This design was run with a modified .lib file in place of the original IHP SG13G2 PDK's. Gate delays, capacitances and power were changed (see the excerpt below), so these are not the results of the original IHP SG13G2. The PDK's .lef, .gds and wire RC files are unchanged.

### src/rtl/alu_pkg.sv
// Shared ALU op codes and multiplier sequencer state encoding.
package alu_pkg;

    localparam logic [2:0] ALU_ADD  = 3'b000;
    localparam logic [2:0] ALU_SUB  = 3'b001;
    localparam logic [2:0] ALU_SLT  = 3'b010;
    localparam logic [2:0] ALU_NAND = 3'b011;
    localparam logic [2:0] ALU_SLR  = 3'b100;
    localparam logic [2:0] ALU_SLL  = 3'b101;
    localparam logic [2:0] ALU_HALT = 3'b110;
    localparam logic [2:0] ALU_EQ   = 3'b111;

    typedef enum logic [2:0] {
        IDLE = 3'd0,
        ADD  = 3'd1,
        SHL  = 3'd2,
        SHR  = 3'd3,
        DONE = 3'd4
    } mul_state_t;

endpackage

### src/rtl/alu_mul_seq.sv
// Shift-and-add unsigned multiplier that time-shares the external ALU.
// Optional MUL_EARLY_EXIT_EN: finish as soon as no multiplier bits remain.
module alu_mul_seq
    import alu_pkg::*;
#(
    parameter int unsigned WIDTH = 10,
    parameter int unsigned CNT_W = 4
) (
    input  logic             clk,
    input  logic             rst,
    input  logic             start,
    input  logic [WIDTH-1:0] a,
    input  logic [WIDTH-1:0] b,
    output logic             busy,
    output logic             done,
    output logic [WIDTH-1:0] product,
    output logic             ovf,
    output logic [WIDTH-1:0] alu_a,
    output logic [WIDTH-1:0] alu_b,
    output logic [2:0]       alu_ctrl,
    input  logic [WIDTH-1:0] alu_result
);

    localparam logic [CNT_W-1:0] LAST_CNT = CNT_W'(WIDTH - 1);

    mul_state_t       state_q, state_d;
    logic [WIDTH-1:0] acc_q, acc_d;
    logic [WIDTH-1:0] mcand_q, mcand_d;
    logic [WIDTH-1:0] mplier_q, mplier_d;
    logic [CNT_W-1:0] cnt_q, cnt_d;
    logic             ovf_r_q, ovf_r_d;
    logic [WIDTH-1:0] product_d;
    logic             ovf_d;
    logic             busy_d, done_d;
    logic             last_iter;

    // State and datapath registers
    always_ff @(posedge clk) begin
        if (rst) begin
            state_q  <= IDLE;
            acc_q    <= '0;
            mcand_q  <= '0;
            mplier_q <= '0;
            cnt_q    <= '0;
            ovf_r_q  <= 1'b0;
            product  <= '0;
            ovf      <= 1'b0;
            busy     <= 1'b0;
            done     <= 1'b0;
        end else begin
            state_q  <= state_d;
            acc_q    <= acc_d;
            mcand_q  <= mcand_d;
            mplier_q <= mplier_d;
            cnt_q    <= cnt_d;
            ovf_r_q  <= ovf_r_d;
            product  <= product_d;
            ovf      <= ovf_d;
            busy     <= busy_d;
            done     <= done_d;
        end
    end

    // Next state, datapath updates and ALU drive
    always_comb begin
        state_d   = state_q;
        acc_d     = acc_q;
        mcand_d   = mcand_q;
        mplier_d  = mplier_q;
        cnt_d     = cnt_q;
        ovf_r_d   = ovf_r_q;
        product_d = product;
        ovf_d     = ovf;
        alu_a     = '0;
        alu_b     = '0;
        alu_ctrl  = ALU_ADD;
        last_iter = 1'b0;

        case (state_q)
            IDLE, DONE: begin
                if (start) begin
                    acc_d    = '0;
                    mcand_d  = a;
                    mplier_d = b;
                    cnt_d    = '0;
                    ovf_r_d  = 1'b0;
                    state_d  = b[0] ? ADD : SHL;
`ifdef MUL_EARLY_EXIT_EN
                    if (b == '0) begin
                        state_d   = DONE;
                        product_d = '0;
                        ovf_d     = 1'b0;
                    end
`endif
                end else begin
                    state_d = IDLE;
                end
            end
            ADD: begin
                alu_a = acc_q;
                alu_b = mcand_q;
                acc_d = alu_result;
                if (alu_result < acc_q) ovf_r_d = 1'b1;
                state_d = SHL;
            end
            SHL: begin
                alu_a    = mcand_q;
                alu_ctrl = ALU_SLL;
                mcand_d  = alu_result;
                // A set bit leaves the top while later multiplier bits still need it
                if (mcand_q[WIDTH-1] && (mplier_q[WIDTH-1:1] != '0)) ovf_r_d = 1'b1;
                state_d = SHR;
            end
            SHR: begin
                alu_a     = mplier_q;
                alu_ctrl  = ALU_SLR;
                mplier_d  = alu_result;
                cnt_d     = cnt_q + CNT_W'(1);
                last_iter = (cnt_q == LAST_CNT);
`ifdef MUL_EARLY_EXIT_EN
                if (alu_result == '0) last_iter = 1'b1;
`endif
                if (last_iter) begin
                    state_d   = DONE;
                    product_d = acc_q;
                    ovf_d     = ovf_r_q;
                end else begin
                    state_d = alu_result[0] ? ADD : SHL;
                end
            end
            default: state_d = IDLE;
        endcase

        busy_d = (state_d == ADD) || (state_d == SHL) || (state_d == SHR);
        done_d = (state_d == DONE);
    end

endmodule

### config.mk
export PLATFORM = ihp-sg13g2
export DESIGN_NAME = alu_mul_seq
export DESIGN_NICKNAME = d
export VERILOG_FILES = /design/src/rtl/alu_pkg.sv /design/src/rtl/alu_mul_seq.sv
export SDC_FILE = /design/constraint.sdc
export NUM_CORES = 1
export LEC_CHECK = 0
export CAP_MARGIN = 30
export CORE_UTILIZATION = 55
export CTS_CLUSTER_SIZE = 6
export DETAILED_ROUTE_END_ITERATION = 10
export DONT_BUFFER_PORTS = 1
export GPL_TIMING_DRIVEN = 0
export LIB_FILES = /design/modified/sg13g2_stdcell_typ_1p20V_25C.lib
export PLACE_DENSITY_LB_ADDON = 0.08
export SLEW_MARGIN = 40
export SYNTH_ARGS = -nofsm -noshare
export SYNTH_HDL_FRONTEND = slang
export SYNTH_SLANG_ARGS = --single-unit
### constraint.sdc
create_clock -name clk -period 0.85 [get_ports clk]
set_input_delay 0.2125 -clock clk [delete_from_list [all_inputs] [get_ports clk]]
set_output_delay 0.2125 -clock clk [all_outputs]
set_load 0.1 [all_outputs]
### ihp-sg13g2_excerpts/config.mk
# Excerpt of ihp-sg13g2/config.mk
# The design's config.mk overrides what is set with ?=.
export DONT_USE_CELLS += \
sg13g2_lgcp_1 \
sg13g2_sighold \
sg13g2_slgcp_1 \
sg13g2_dfrbp_2
export IO_PLACER_V ?= Metal2
export IO_PLACER_H ?= Metal3
export MIN_ROUTING_LAYER    ?= Metal2
export MAX_ROUTING_LAYER    ?= Metal5
### ihp-sg13g2_excerpts/tech.lef
# Excerpt of ihp-sg13g2/lef/sg13g2_tech.lef
LAYER Metal2
  TYPE ROUTING ;
  DIRECTION VERTICAL ;
  PITCH 0.48 ;
  WIDTH 0.20 ;
END Metal2
LAYER Metal3
  TYPE ROUTING ;
  DIRECTION HORIZONTAL ;
  PITCH 0.42 ;
  WIDTH 0.20 ;
END Metal3
LAYER Metal4
  TYPE ROUTING ;
  DIRECTION VERTICAL ;
  PITCH 0.48 ;
  WIDTH 0.20 ;
END Metal4
LAYER Metal5
  TYPE ROUTING ;
  DIRECTION HORIZONTAL ;
  PITCH 0.42 ;
  WIDTH 0.20 ;
END Metal5
# Excerpt of ihp-sg13g2/lef/sg13g2_stdcell.lef
SITE CoreSite
  CLASS CORE ;
  SIZE 0.48 BY 3.78 ;
END CoreSite
### ihp-sg13g2_excerpts/setRC.tcl
# Excerpt of ihp-sg13g2/setRC.tcl
# Resistance in kohm and capacitance in pF, per um of wire. Final timing uses extracted values instead.
set_layer_rc -layer Metal2 -resistance 2.53519E-03 -capacitance 1.69121E-04
set_layer_rc -layer Metal3 -resistance 1.54329E-03 -capacitance 1.82832E-04
set_layer_rc -layer Metal4 -resistance 6.31424E-04 -capacitance 1.66454E-04
set_layer_rc -layer Metal5 -resistance 6.84051E-04 -capacitance 8.57431E-05
set_wire_rc -signal -resistance 2.07259E-03 -capacitance 1.73072E-04
set_wire_rc -clock -resistance 2.48603E-03 -capacitance 1.44812E-04
### ihp-sg13g2_excerpts/modified/cells.lib
/* modified .lib: these are not the original PDK's values */
/* An excerpt, not the whole library; the values are the modified ones that the flow read. Cells:
   for some kinds of gate, the type with the most total area after synthesis. It also covers part of
   the worst setup path after layout. Some of that path's arcs have their delay table, with only the
   index points near the path's slews and loads. Further tables are examples, with their first few
   index points only. Everything else is left out. */
/* /design/modified/sg13g2_stdcell_typ_1p20V_25C.lib (modified) */
library (sg13g2_stdcell_typ_1p20V_25C) {
  delay_model : table_lookup;
  capacitive_load_unit (1,pf);
  leakage_power_unit : "1pW";
  time_unit : "1ns";
  voltage_unit : "1V";
  nom_voltage : 1.2;
  power_lut_template (POWER_7x7ds1) {
    variable_1 : input_transition_time;
    variable_2 : total_output_net_capacitance;
  }
  lu_table_template (TIMING_DELAY_7x7ds1) {
    variable_1 : input_net_transition;
    variable_2 : total_output_net_capacitance;
  }
  power_lut_template (passive_POWER_7x1ds1) {
    variable_1 : input_transition_time;
  }
  cell (sg13g2_a21oi_2) {
    area : 14.5152;
    pin (Y) {
      direction : "output";
      function : "!((A1*A2)+B1)";
      timing () {
        related_pin : "A2";
        timing_sense : negative_unate;
        timing_type : combinational;
        cell_rise (TIMING_DELAY_7x7ds1) {
          index_1 ("0.0186, 0.0966, 0.174");
          index_2 ("0.001, 0.0468, 0.078");
          values ( \
            "0.0484456, 0.176437, 0.26225", \
            "0.0746212, 0.207913, 0.293847", \
            "0.0898083, 0.234356, 0.321169" \
          );
        }
      }
    }
    pin (A1) {
      direction : "input";
      capacitance : 0.00465043;
    }
    pin (A2) {
      direction : "input";
      capacitance : 0.00486422;
    }
    pin (B1) {
      direction : "input";
      capacitance : 0.00451209;
    }
  }
  cell (sg13g2_a22oi_1) {
    area : 10.8486;
    cell_leakage_power : 116.647;
    pin (Y) {
      direction : "output";
      function : "!((A1*A2)+(B1*B2))";
    }
    pin (A1) {
      direction : "input";
      capacitance : 0.00248289;
    }
    pin (A2) {
      direction : "input";
      capacitance : 0.00247655;
    }
    pin (B1) {
      direction : "input";
      capacitance : 0.0024303;
    }
    pin (B2) {
      direction : "input";
      capacitance : 0.00241231;
    }
  }
  cell (sg13g2_and2_1) {
    area : 9.072;
    cell_leakage_power : 94.9509;
    pin (X) {
      direction : "output";
      function : "(A*B)";
      timing () {
        related_pin : "A";
        timing_sense : positive_unate;
        timing_type : combinational;
        cell_rise (TIMING_DELAY_7x7ds1) {
          index_1 ("0.0186, 0.0966");
          index_2 ("0.001, 0.0234, 0.039");
          values ( \
            "0.0450823, 0.0918558, 0.121574", \
            "0.0669713, 0.114407, 0.144073" \
          );
        }
      }
    }
    pin (A) {
      direction : "input";
      capacitance : 0.00193235;
    }
    pin (B) {
      direction : "input";
      capacitance : 0.00192745;
    }
  }
  cell (sg13g2_buf_1) {
    area : 7.2576;
    cell_leakage_power : 88.2536;
    pin (X) {
      direction : "output";
      function : "A";
    }
    pin (A) {
      direction : "input";
      capacitance : 0.00158437;
    }
  }
  cell (sg13g2_buf_16) {
    area : 45.36;
    pin (X) {
      direction : "output";
      function : "A";
      timing () {
        related_pin : "A";
        timing_sense : positive_unate;
        timing_type : combinational;
        cell_rise (TIMING_DELAY_7x7ds1) {
          index_1 ("0.0186, 0.0966");
          index_2 ("0.001, 0.3744");
          values ( \
            "0.0397384, 0.0922588", \
            "0.0664631, 0.119831" \
          );
        }
      }
    }
    pin (A) {
      direction : "input";
      capacitance : 0.0119349;
    }
  }
  cell (sg13g2_buf_2) {
    area : 9.072;
    pin (X) {
      direction : "output";
      function : "A";
      timing () {
        related_pin : "A";
        timing_sense : positive_unate;
        timing_type : combinational;
        cell_fall (TIMING_DELAY_7x7ds1) {
          index_1 ("0.0966, 0.174");
          index_2 ("0.001, 0.0468");
          values ( \
            "0.0691034, 0.113706", \
            "0.0860392, 0.131994" \
          );
        }
      }
    }
    pin (A) {
      direction : "input";
      capacitance : 0.00183348;
    }
  }
  cell (sg13g2_dfrbpq_1) {
    area : 48.9888;
    cell_leakage_power : 362.466;
    pin (Q) {
      direction : "output";
      function : "IQ";
    }
    pin (CLK) {
      direction : "input";
      capacitance : 0.00213265;
      internal_power () {
        rise_power (passive_POWER_7x1ds1) {
          index_1 ("0.0186, 0.0966");
          values ( \
            "0.0203261, 0.0196153" \
          );
        }
      }
    }
    pin (D) {
      direction : "input";
      capacitance : 0.00109311;
    }
    pin (RESET_B) {
      direction : "input";
      capacitance : 0.00391673;
    }
    ff (IQ,IQN) {
      clear : "RESET_B'";
      clocked_on : "CLK";
      next_state : "D";
    }
  }
  cell (sg13g2_dfrbpq_2) {
    area : 50.8032;
    pin (Q) {
      direction : "output";
      function : "IQ";
      timing () {
        related_pin : "CLK";
        timing_sense : non_unate;
        timing_type : rising_edge;
        cell_fall (TIMING_DELAY_7x7ds1) {
          index_1 ("0.0186, 0.0966");
          index_2 ("0.1296, 0.216, 0.36");
          values ( \
            "0.266931, 0.346355, 0.478579", \
            "0.298042, 0.377514, 0.509621" \
          );
        }
      }
    }
    pin (CLK) {
      direction : "input";
      capacitance : 0.00213988;
    }
    pin (D) {
      direction : "input";
      capacitance : 0.00109593;
    }
    pin (RESET_B) {
      direction : "input";
      capacitance : 0.00395065;
    }
    ff (IQ,IQN) {
      clear : "RESET_B'";
      clocked_on : "CLK";
      next_state : "D";
    }
  }
  cell (sg13g2_inv_1) {
    area : 5.4432;
    cell_leakage_power : 32.1316;
    pin (Y) {
      direction : "output";
      function : "!(A)";
      timing () {
        related_pin : "A";
        timing_sense : negative_unate;
        timing_type : combinational;
        cell_rise (TIMING_DELAY_7x7ds1) {
          index_1 ("0.0186, 0.0966");
          index_2 ("0.001, 0.0234");
          values ( \
            "0.0125445, 0.0517871", \
            "0.0242984, 0.0777012" \
          );
        }
      }
    }
    pin (A) {
      direction : "input";
      capacitance : 0.0028101;
    }
  }
  cell (sg13g2_mux2_1) {
    area : 18.144;
    cell_leakage_power : 209.388;
    pin (X) {
      direction : "output";
      function : "(!S*A0)+(S*A1)";
      timing () {
        related_pin : "A0";
        timing_sense : positive_unate;
        timing_type : combinational;
        cell_rise (TIMING_DELAY_7x7ds1) {
          index_1 ("0.0186, 0.0966");
          index_2 ("0.001, 0.0234, 0.039");
          values ( \
            "0.055989, 0.106037, 0.137495", \
            "0.081157, 0.13144, 0.162967" \
          );
        }
      }
      internal_power () {
        related_pin : "S";
        rise_power (POWER_7x7ds1) {
          index_1 ("0.0186, 0.0966");
          index_2 ("0.001, 0.0234");
          values ( \
            "0.00907677, 0.00945737", \
            "0.00898543, 0.00934673" \
          );
        }
      }
    }
    pin (A0) {
      direction : "input";
      capacitance : 0.00189077;
    }
    pin (A1) {
      direction : "input";
      capacitance : 0.00196153;
    }
    pin (S) {
      direction : "input";
      capacitance : 0.00343421;
    }
  }
  cell (sg13g2_nand2_2) {
    area : 10.8864;
    cell_leakage_power : 134.9;
    pin (Y) {
      direction : "output";
      function : "!(A*B)";
      timing () {
        related_pin : "A";
        timing_sense : negative_unate;
        timing_type : combinational;
        cell_fall (TIMING_DELAY_7x7ds1) {
          index_1 ("0.174, 0.3294");
          index_2 ("0.001, 0.0468");
          values ( \
            "0.0556226, 0.189376", \
            "0.0702287, 0.241424" \
          );
        }
      }
    }
    pin (A) {
      direction : "input";
      capacitance : 0.00542387;
    }
    pin (B) {
      direction : "input";
      capacitance : 0.00554174;
    }
  }
  cell (sg13g2_nor2_1) {
    area : 7.2576;
    cell_leakage_power : 48.9249;
    pin (Y) {
      direction : "output";
      function : "!(A+B)";
      internal_power () {
        related_pin : "B";
        rise_power (POWER_7x7ds1) {
          index_1 ("0.0186, 0.0966");
          index_2 ("0.001, 0.0234");
          values ( \
            "0.00283408, 0.00336417", \
            "0.00272824, 0.0030428" \
          );
        }
      }
    }
    pin (A) {
      direction : "input";
      capacitance : 0.0022197;
    }
    pin (B) {
      direction : "input";
      capacitance : 0.00213091;
    }
  }
  cell (sg13g2_nor2_2) {
    area : 10.8864;
    pin (Y) {
      direction : "output";
      function : "!(A+B)";
      timing () {
        related_pin : "B";
        timing_sense : negative_unate;
        timing_type : combinational;
        cell_rise (TIMING_DELAY_7x7ds1) {
          index_1 ("0.0186, 0.0966, 0.174");
          index_2 ("0.001, 0.0234");
          values ( \
            "0.0183259, 0.0585971", \
            "0.0304351, 0.0786128", \
            "0.0366661, 0.0953517" \
          );
        }
      }
    }
    pin (A) {
      direction : "input";
      capacitance : 0.00423642;
    }
    pin (B) {
      direction : "input";
      capacitance : 0.00409115;
    }
  }
  cell (sg13g2_nor2b_2) {
    area : 12.7008;
    pin (Y) {
      direction : "output";
      function : "!(A+!B_N)";
      timing () {
        related_pin : "A";
        timing_sense : negative_unate;
        timing_type : combinational;
        cell_rise (TIMING_DELAY_7x7ds1) {
          index_1 ("0.0966, 0.174, 0.3294, 0.6408");
          index_2 ("0.078, 0.1296");
          values ( \
            "0.172609, 0.260425", \
            "0.19318, 0.280972", \
            "0.232951, 0.323545", \
            "0.298513, 0.40203" \
          );
        }
      }
    }
    pin (A) {
      direction : "input";
      capacitance : 0.0041403;
    }
    pin (B_N) {
      direction : "input";
      capacitance : 0.00195674;
    }
  }
  cell (sg13g2_o21ai_1) {
    area : 9.072;
    cell_leakage_power : 58.2544;
    pin (Y) {
      direction : "output";
      function : "!((A1+A2)*B1)";
      timing () {
        related_pin : "A1";
        timing_sense : negative_unate;
        timing_type : combinational;
        cell_rise (TIMING_DELAY_7x7ds1) {
          index_1 ("0.0186, 0.0966");
          index_2 ("0.001, 0.0234");
          values ( \
            "0.0494627, 0.165484", \
            "0.0705577, 0.189464" \
          );
        }
      }
    }
    pin (A1) {
      direction : "input";
      capacitance : 0.00266352;
    }
    pin (A2) {
      direction : "input";
      capacitance : 0.00263907;
    }
    pin (B1) {
      direction : "input";
      capacitance : 0.00253561;
    }
  }
  cell (sg13g2_or3_1) {
    area : 12.7008;
    cell_leakage_power : 98.7576;
    pin (X) {
      direction : "output";
      function : "(A+B+C)";
      timing () {
        related_pin : "A";
        timing_sense : positive_unate;
        timing_type : combinational;
        cell_rise (TIMING_DELAY_7x7ds1) {
          index_1 ("0.0186, 0.0966");
          index_2 ("0.001, 0.0234, 0.039");
          values ( \
            "0.0561641, 0.115011, 0.153039", \
            "0.0917345, 0.150925, 0.188918" \
          );
        }
      }
    }
    pin (A) {
      direction : "input";
      capacitance : 0.00223104;
    }
    pin (B) {
      direction : "input";
      capacitance : 0.00217376;
    }
    pin (C) {
      direction : "input";
      capacitance : 0.00206665;
    }
  }
  cell (sg13g2_tiehi) {
    area : 7.2576;
    cell_leakage_power : 31.3557;
    pin (L_HI) {
      direction : "output";
      function : "1";
    }
  }
  cell (sg13g2_xnor2_1) {
    area : 14.5152;
    cell_leakage_power : 105.174;
    pin (Y) {
      direction : "output";
      function : "!(A^B)";
      timing () {
        related_pin : "A";
        timing_sense : non_unate;
        timing_type : combinational;
        cell_rise (TIMING_DELAY_7x7ds1) {
          index_1 ("0.0186, 0.0966");
          index_2 ("0.001, 0.0234, 0.039");
          values ( \
            "0.0348135, 0.119306, 0.176862", \
            "0.0524402, 0.139893, 0.197683" \
          );
        }
      }
    }
    pin (A) {
      direction : "input";
      capacitance : 0.00382282;
    }
    pin (B) {
      direction : "input";
      capacitance : 0.00346005;
    }
  }
}
(results with the modified .lib)
### The excerpt's cells in the synthesized netlist

Cells by type
* dfrbpq_1: number 50, total area 2449.4 µm²
* nor2_1: number 67, total area 486.3 µm²
* mux2_1: number 25, total area 453.6 µm²
* a22oi_1: number 24, total area 260.4 µm²
* o21ai_1: number 22, total area 199.6 µm²
* a21oi_2: number 10, total area 145.2 µm²
* and2_1: number 15, total area 136.1 µm²
* nand2_2: number 11, total area 119.8 µm²
* buf_1: number 15, total area 108.9 µm²
* inv_1: number 11, total area 59.9 µm²
* buf_16: number 1, total area 45.4 µm²
* nor2b_2: number 2, total area 25.4 µm²
* nor2_2: number 2, total area 21.8 µm²
* buf_2: number 2, total area 18.1 µm²
* xnor2_1: number 1, total area 14.5 µm²
* or3_1: number 1, total area 12.7 µm²
* tiehi: number 1, total area 7.3 µm²
* other types (17): number 73, total area 772.9 µm²
* total: number 333, total area 5337.1 µm²

### Slew, load and delay along the final worst setup path

Loads are pin plus wire capacitance. Wire resistance can move a delay away from a plain table lookup.

* path kind: reg-to-reg
* clock arrival at the launching flip-flop: 0.1479 ns

Arcs
* dfrbpq_2: arc CLK -> Q, transitions rise -> fall, input wire delay 0.0000 ns, input transition 0.0318 ns, load capacitance 0.1375 pF, cell delay 0.2762 ns, output arrival 0.4241 ns
* nor2b_2: arc A -> Y, transitions fall -> rise, input wire delay 0.0004 ns, input transition 0.1795 ns, load capacitance 0.1110 pF, cell delay 0.2496 ns, output arrival 0.6740 ns
* nand2_2: arc A -> Y, transitions rise -> fall, input wire delay 0.0005 ns, input transition 0.2747 ns, load capacitance 0.0203 pF, cell delay 0.1315 ns, output arrival 0.8061 ns
* buf_2: arc A -> X, transitions fall -> fall, input wire delay 0.0004 ns, input transition 0.1023 ns, load capacitance 0.0126 pF, cell delay 0.0815 ns, output arrival 0.8880 ns
* nor2_2: arc B -> Y, transitions fall -> rise, input wire delay 0.0003 ns, input transition 0.0240 ns, load capacitance 0.0122 pF, cell delay 0.0394 ns, output arrival 0.9277 ns
* buf_8: arc A -> X, transitions rise -> rise, input wire delay 0.0002 ns, input transition 0.0489 ns, load capacitance 0.0284 pF, cell delay 0.0576 ns, output arrival 0.9855 ns
* buf_16: arc A -> X, transitions rise -> rise, input wire delay 0.0005 ns, input transition 0.0200 ns, load capacitance 0.0565 pF, cell delay 0.0477 ns, output arrival 1.0337 ns
* nand2_2: arc B -> Y, transitions rise -> fall, input wire delay 0.0002 ns, input transition 0.0193 ns, load capacitance 0.0065 pF, cell delay 0.0421 ns, output arrival 1.0760 ns
* a21oi_2: arc A2 -> Y, transitions fall -> rise, input wire delay 0.0001 ns, input transition 0.0415 ns, load capacitance 0.0046 pF, cell delay 0.0663 ns, output arrival 1.1424 ns

* data arrival time: 1.1424 ns
* required time: 0.8951 ns
* slack: -0.2474 ns

(results with the modified .lib)
==> key figures <==
Outcome
  • Outcome: complete, but fails checks
  • Violated checks: setup timing

GRT
  • Gr usage total: under 10%
  • First-pass GRT wire length: about 19000 um
  • Congestion Overflow GR: 0
  • Vias in the first global route: between 2000 and 3000
  • Antenna violations before repair: 0
  • Largest net degree at the start of global routing: 9

Layout
  • Fillers: 416
  • Nets: around 470
  • Synth-to-Final Area Change: 26.6%
  • Final non-filler cell total: roughly 440
  • Storage cell area: roughly 0.0025 sq mm
  • ANT cells: 0
  • Area of the multi-input gates: around 0.0026 sq mm
  • Layout cell share with drive strength beyond 1: about 27%

Setup path
  • CP max stage cell: dfrbpq_2
  • Most frequent CP cell: nand2_2
  • Crit end category: flip-flop
  • CP Class: flip-flop to flip-flop
  • Worst path arrival time: 1.14 ns
  • Top Family by Delay on Critical Path: simple AND/OR/NAND/NOR gates
  • Worst path max stage delay: about 0.28 ns
  • Worst path required time: roughly 0.90 ns
  • Crit-path max FO: 8
  • CP Launch Type: flip-flop
  • CP Cell Sequence: nor2b_2 > nand2_2 > buf_2 > nor2_2 > buf_8 > buf_16 > nand2_2 > a21oi_2
  • Worst Path Buf+Inv: 3

Yosys
  • Top FF cell, synth: dfrbpq_1
  • Cell Area, Synth: approximately 0.0053 sq mm
  • Count leader, synth: nor2_1
  • Top cells by area, synth: dfrbpq_1, nor2_1, mux2_1
  • Sequential-to-total area share from yosys stat: about 46%
  • Yosys top cell by area: dfrbpq_1
  • Post-synth top area share: 45.9%
  • Post-synthesis compound-gate area fraction: about 14%
  • Distinct cell type count after synthesis: 34
  • Post-synth top cells: nor2_1, dfrbpq_1, mux2_1
  • XOR/XNOR share of the synthesized area: less than 1%
  • Yosys warns: 1
  • Cell count after synthesis: roughly 330
  • Simple-gate share of the synthesized area: about a quarter
  • Largest family of logic cells by synthesized area: simple AND/OR/NAND/NOR gates
  • Syn Area/Cell: ~16 sq um
  • Post-synthesis mux area share: under 10%
  • Post-synthesis register bit count: 50

STA
  • Clock period minus worst slack: 1.10 ns
  • Final setup violation count: approximately 50
  • Final worst slack: -0.247 ns
  • Final hold violation count: 0
  • RSZ-0062 raised after global routing: yes
  • Fmax: between 0.9 and 1 GHz
  • Clock skew: between 0.002 and 0.003 ns
  • Worst Tran Pin Value: about 0.37 ns
  • Final cycle utilization of the critical path: 129%
  • Max-fanout violation count: 0
  • Pins Over Slew Limit: 0
  • Max transition margin: 85.1%

Floorplan
  • Die Height: between 100 and 150 um
  • Rows: 25
  • Initial Util: ~58%
  • Die area: 0.0178 sq mm
  • Well Taps: 0
  • Placeable Area: slightly above 0.009 sq mm
  • I/O Pins: just under 70
  • Die Wd: between 100 and 150 um

Drt
  • DR WL Metal4: roughly 480 um
  • Routed Antenna Nets: 0
  • DRC: 0
  • Routed wl Metal3: between 5000 and 6000 um
  • First-pass iteration count of the detailed router: 4
  • Metal2 WL: 6810 um
  • Total wire length: roughly 13000 um
  • Top Layer Used: Metal5
  • Vias: roughly 2700
  • Drt wl/cell: around 29 um
  • Via/cell ratio: ~6.0
  • Initial DRC Count: 179

Power and ir drop
  • Share of total power in combinational logic: 17.0%
  • Total power: about 9400 uW
  • P_sw: roughly 1300 uW
  • PwrDens: 1390 mW/mm^2
  • Peak VDD IR: 0.0102 V
  • Static leakage: about 0.13 uW
  • Clk pwr share: between 10% and 20%
  • Seq pwr share: about two thirds
  • Int Power: about 8100 uW
  • Sw frac: between 10% and 20%

Clock tree
  • TritonCTS Buffers: 9
  • CTS Hold Bufs: 0
  • Clock slew at reported path FFs: approximately 0.03 ns
  • Clock buffer depth: 2
  • # H-tree levels: 3
  • # clock sinks: 50
  • CTS tree: done
  • Worst skew pair latency: roughly 0.15 ns
  • Root buffer cell: buf_4

Worst hold path
  • HP Class: primary input to flip-flop

Placement
  • Gpl congestion: between 0.4 and 0.5
  • HPWL after detailed placement: roughly 9300 um
  • Number of I/O port buffers: 0
  • DP Cell Count: about 400

Flow run
  • Max-cap violations: 0
[cell type report]
| class | count | area share (%) |
|---|---|---|
| multi-input combinational | 245 | 38.6 |
| inverter | 11 | 0.913 |
| clock buffer | 15 | 3.14 |
| timing repair buffer | 49 | 10.4 |
| tie | 51 | 5.48 |
| sequential | 50 | 36.3 |
| buffer | 22 | 5.23 |
[layout by cell type (no fill, tap or decap), types with 2 or more instances in the layout]
cell type and instances:
nor2b_2 3, nand2b_1 7, and2_2 11, a22oi_1 24, a21oi_1 11, o21ai_1 22, nor2_2 13, nand2_1 6
nor2b_1 2, dfrbpq_1 48, nor3_1 17, inv_1 10, a21oi_2 13, buf_4 20, and2_1 4, nor3_2 3
dfrbpq_2 2, nand2_2 13, nor2_1 56, buf_16 7, a221oi_1 2, buf_1 28, nand3b_1 3, nand4_1 2
mux2_1 25, tiehi 50, buf_2 19, buf_8 12
[path summary, 6_finish.rpt]
path / startpoint / to / slack (ns) / cells past startpoint
max reg2reg: done / product[1] / -0.25 / 8
max: done / product[1] / -0.25 / 8
min: alu_result[1] / mplier_q[1] / 0.13 / 2
min reg2reg: mplier_q[0] / mplier_q[0] / 0.25 / 2
[routing by layer]
metal / global-route usage, % / up-vias
Metal1: - / 1352
Metal2: 25.3 / 1245
Metal3: 14.8 / 75
Metal4: 0.344 / 2
Metal5: 0 / -
[cell families after synthesis]
family | Yosys count
compound gates | 72
simple gates | 147
other cells | 2
buf+inv | 36
flops | 50
xor+xnor | 1
mux | 25
[power groups by stage]
stage / registers [uW] / clock network, uW / logic, uW
2_1_floorplan: 6440 / 0 / 1030
3_3_place_gp: 6480 / 0 / 1170
3_5_place_dp: 6480 / 0 / 1240
4_1_cts: 6430 / 1410 / 1500
5_1_grt: 6440 / 1520 / 1700
6_report: 6430 / 1380 / 1600
[timing repair]
item / CTS / global route
endpoints found under the setup margin: 64 / 67
pin swaps: 23 / 21
hold endpoints to repair: 0 / 0
setup buffers: 26 / 8
gates resized for setup: 49 / 22
[state kept, by name, indices dropped and copies added, names as in the netlist]
signal,cells
ovf,1
mplier_q,10
done,1
busy,1
mcand_q,10
state_q,2
acc_q,10
product,10
cnt_q,4
ovf_r_q,1
[per-stage QoR]
step | hold slack [ns] | setup TNS, ns | cell area, sq um | setup WS, ns | utilization [%]
CTS | 0.127 | -7.89 | 6630 | -0.229 | 71.6
floorplan | 0.228 | -0.788 | 5810 | -0.0620 | -
global route | 0.118 | -10.77 | 6760 | -0.287 | 73.1
detailed placement | 0.246 | -14.32 | 5970 | -0.423 | 64.5
finish | 0.132 | -8.71 | 6760 | -0.247 | 73.1
global placement | 0.242 | -5.00 | 5810 | -0.172 | 62.8
Power figures use the tool's default switching activity.
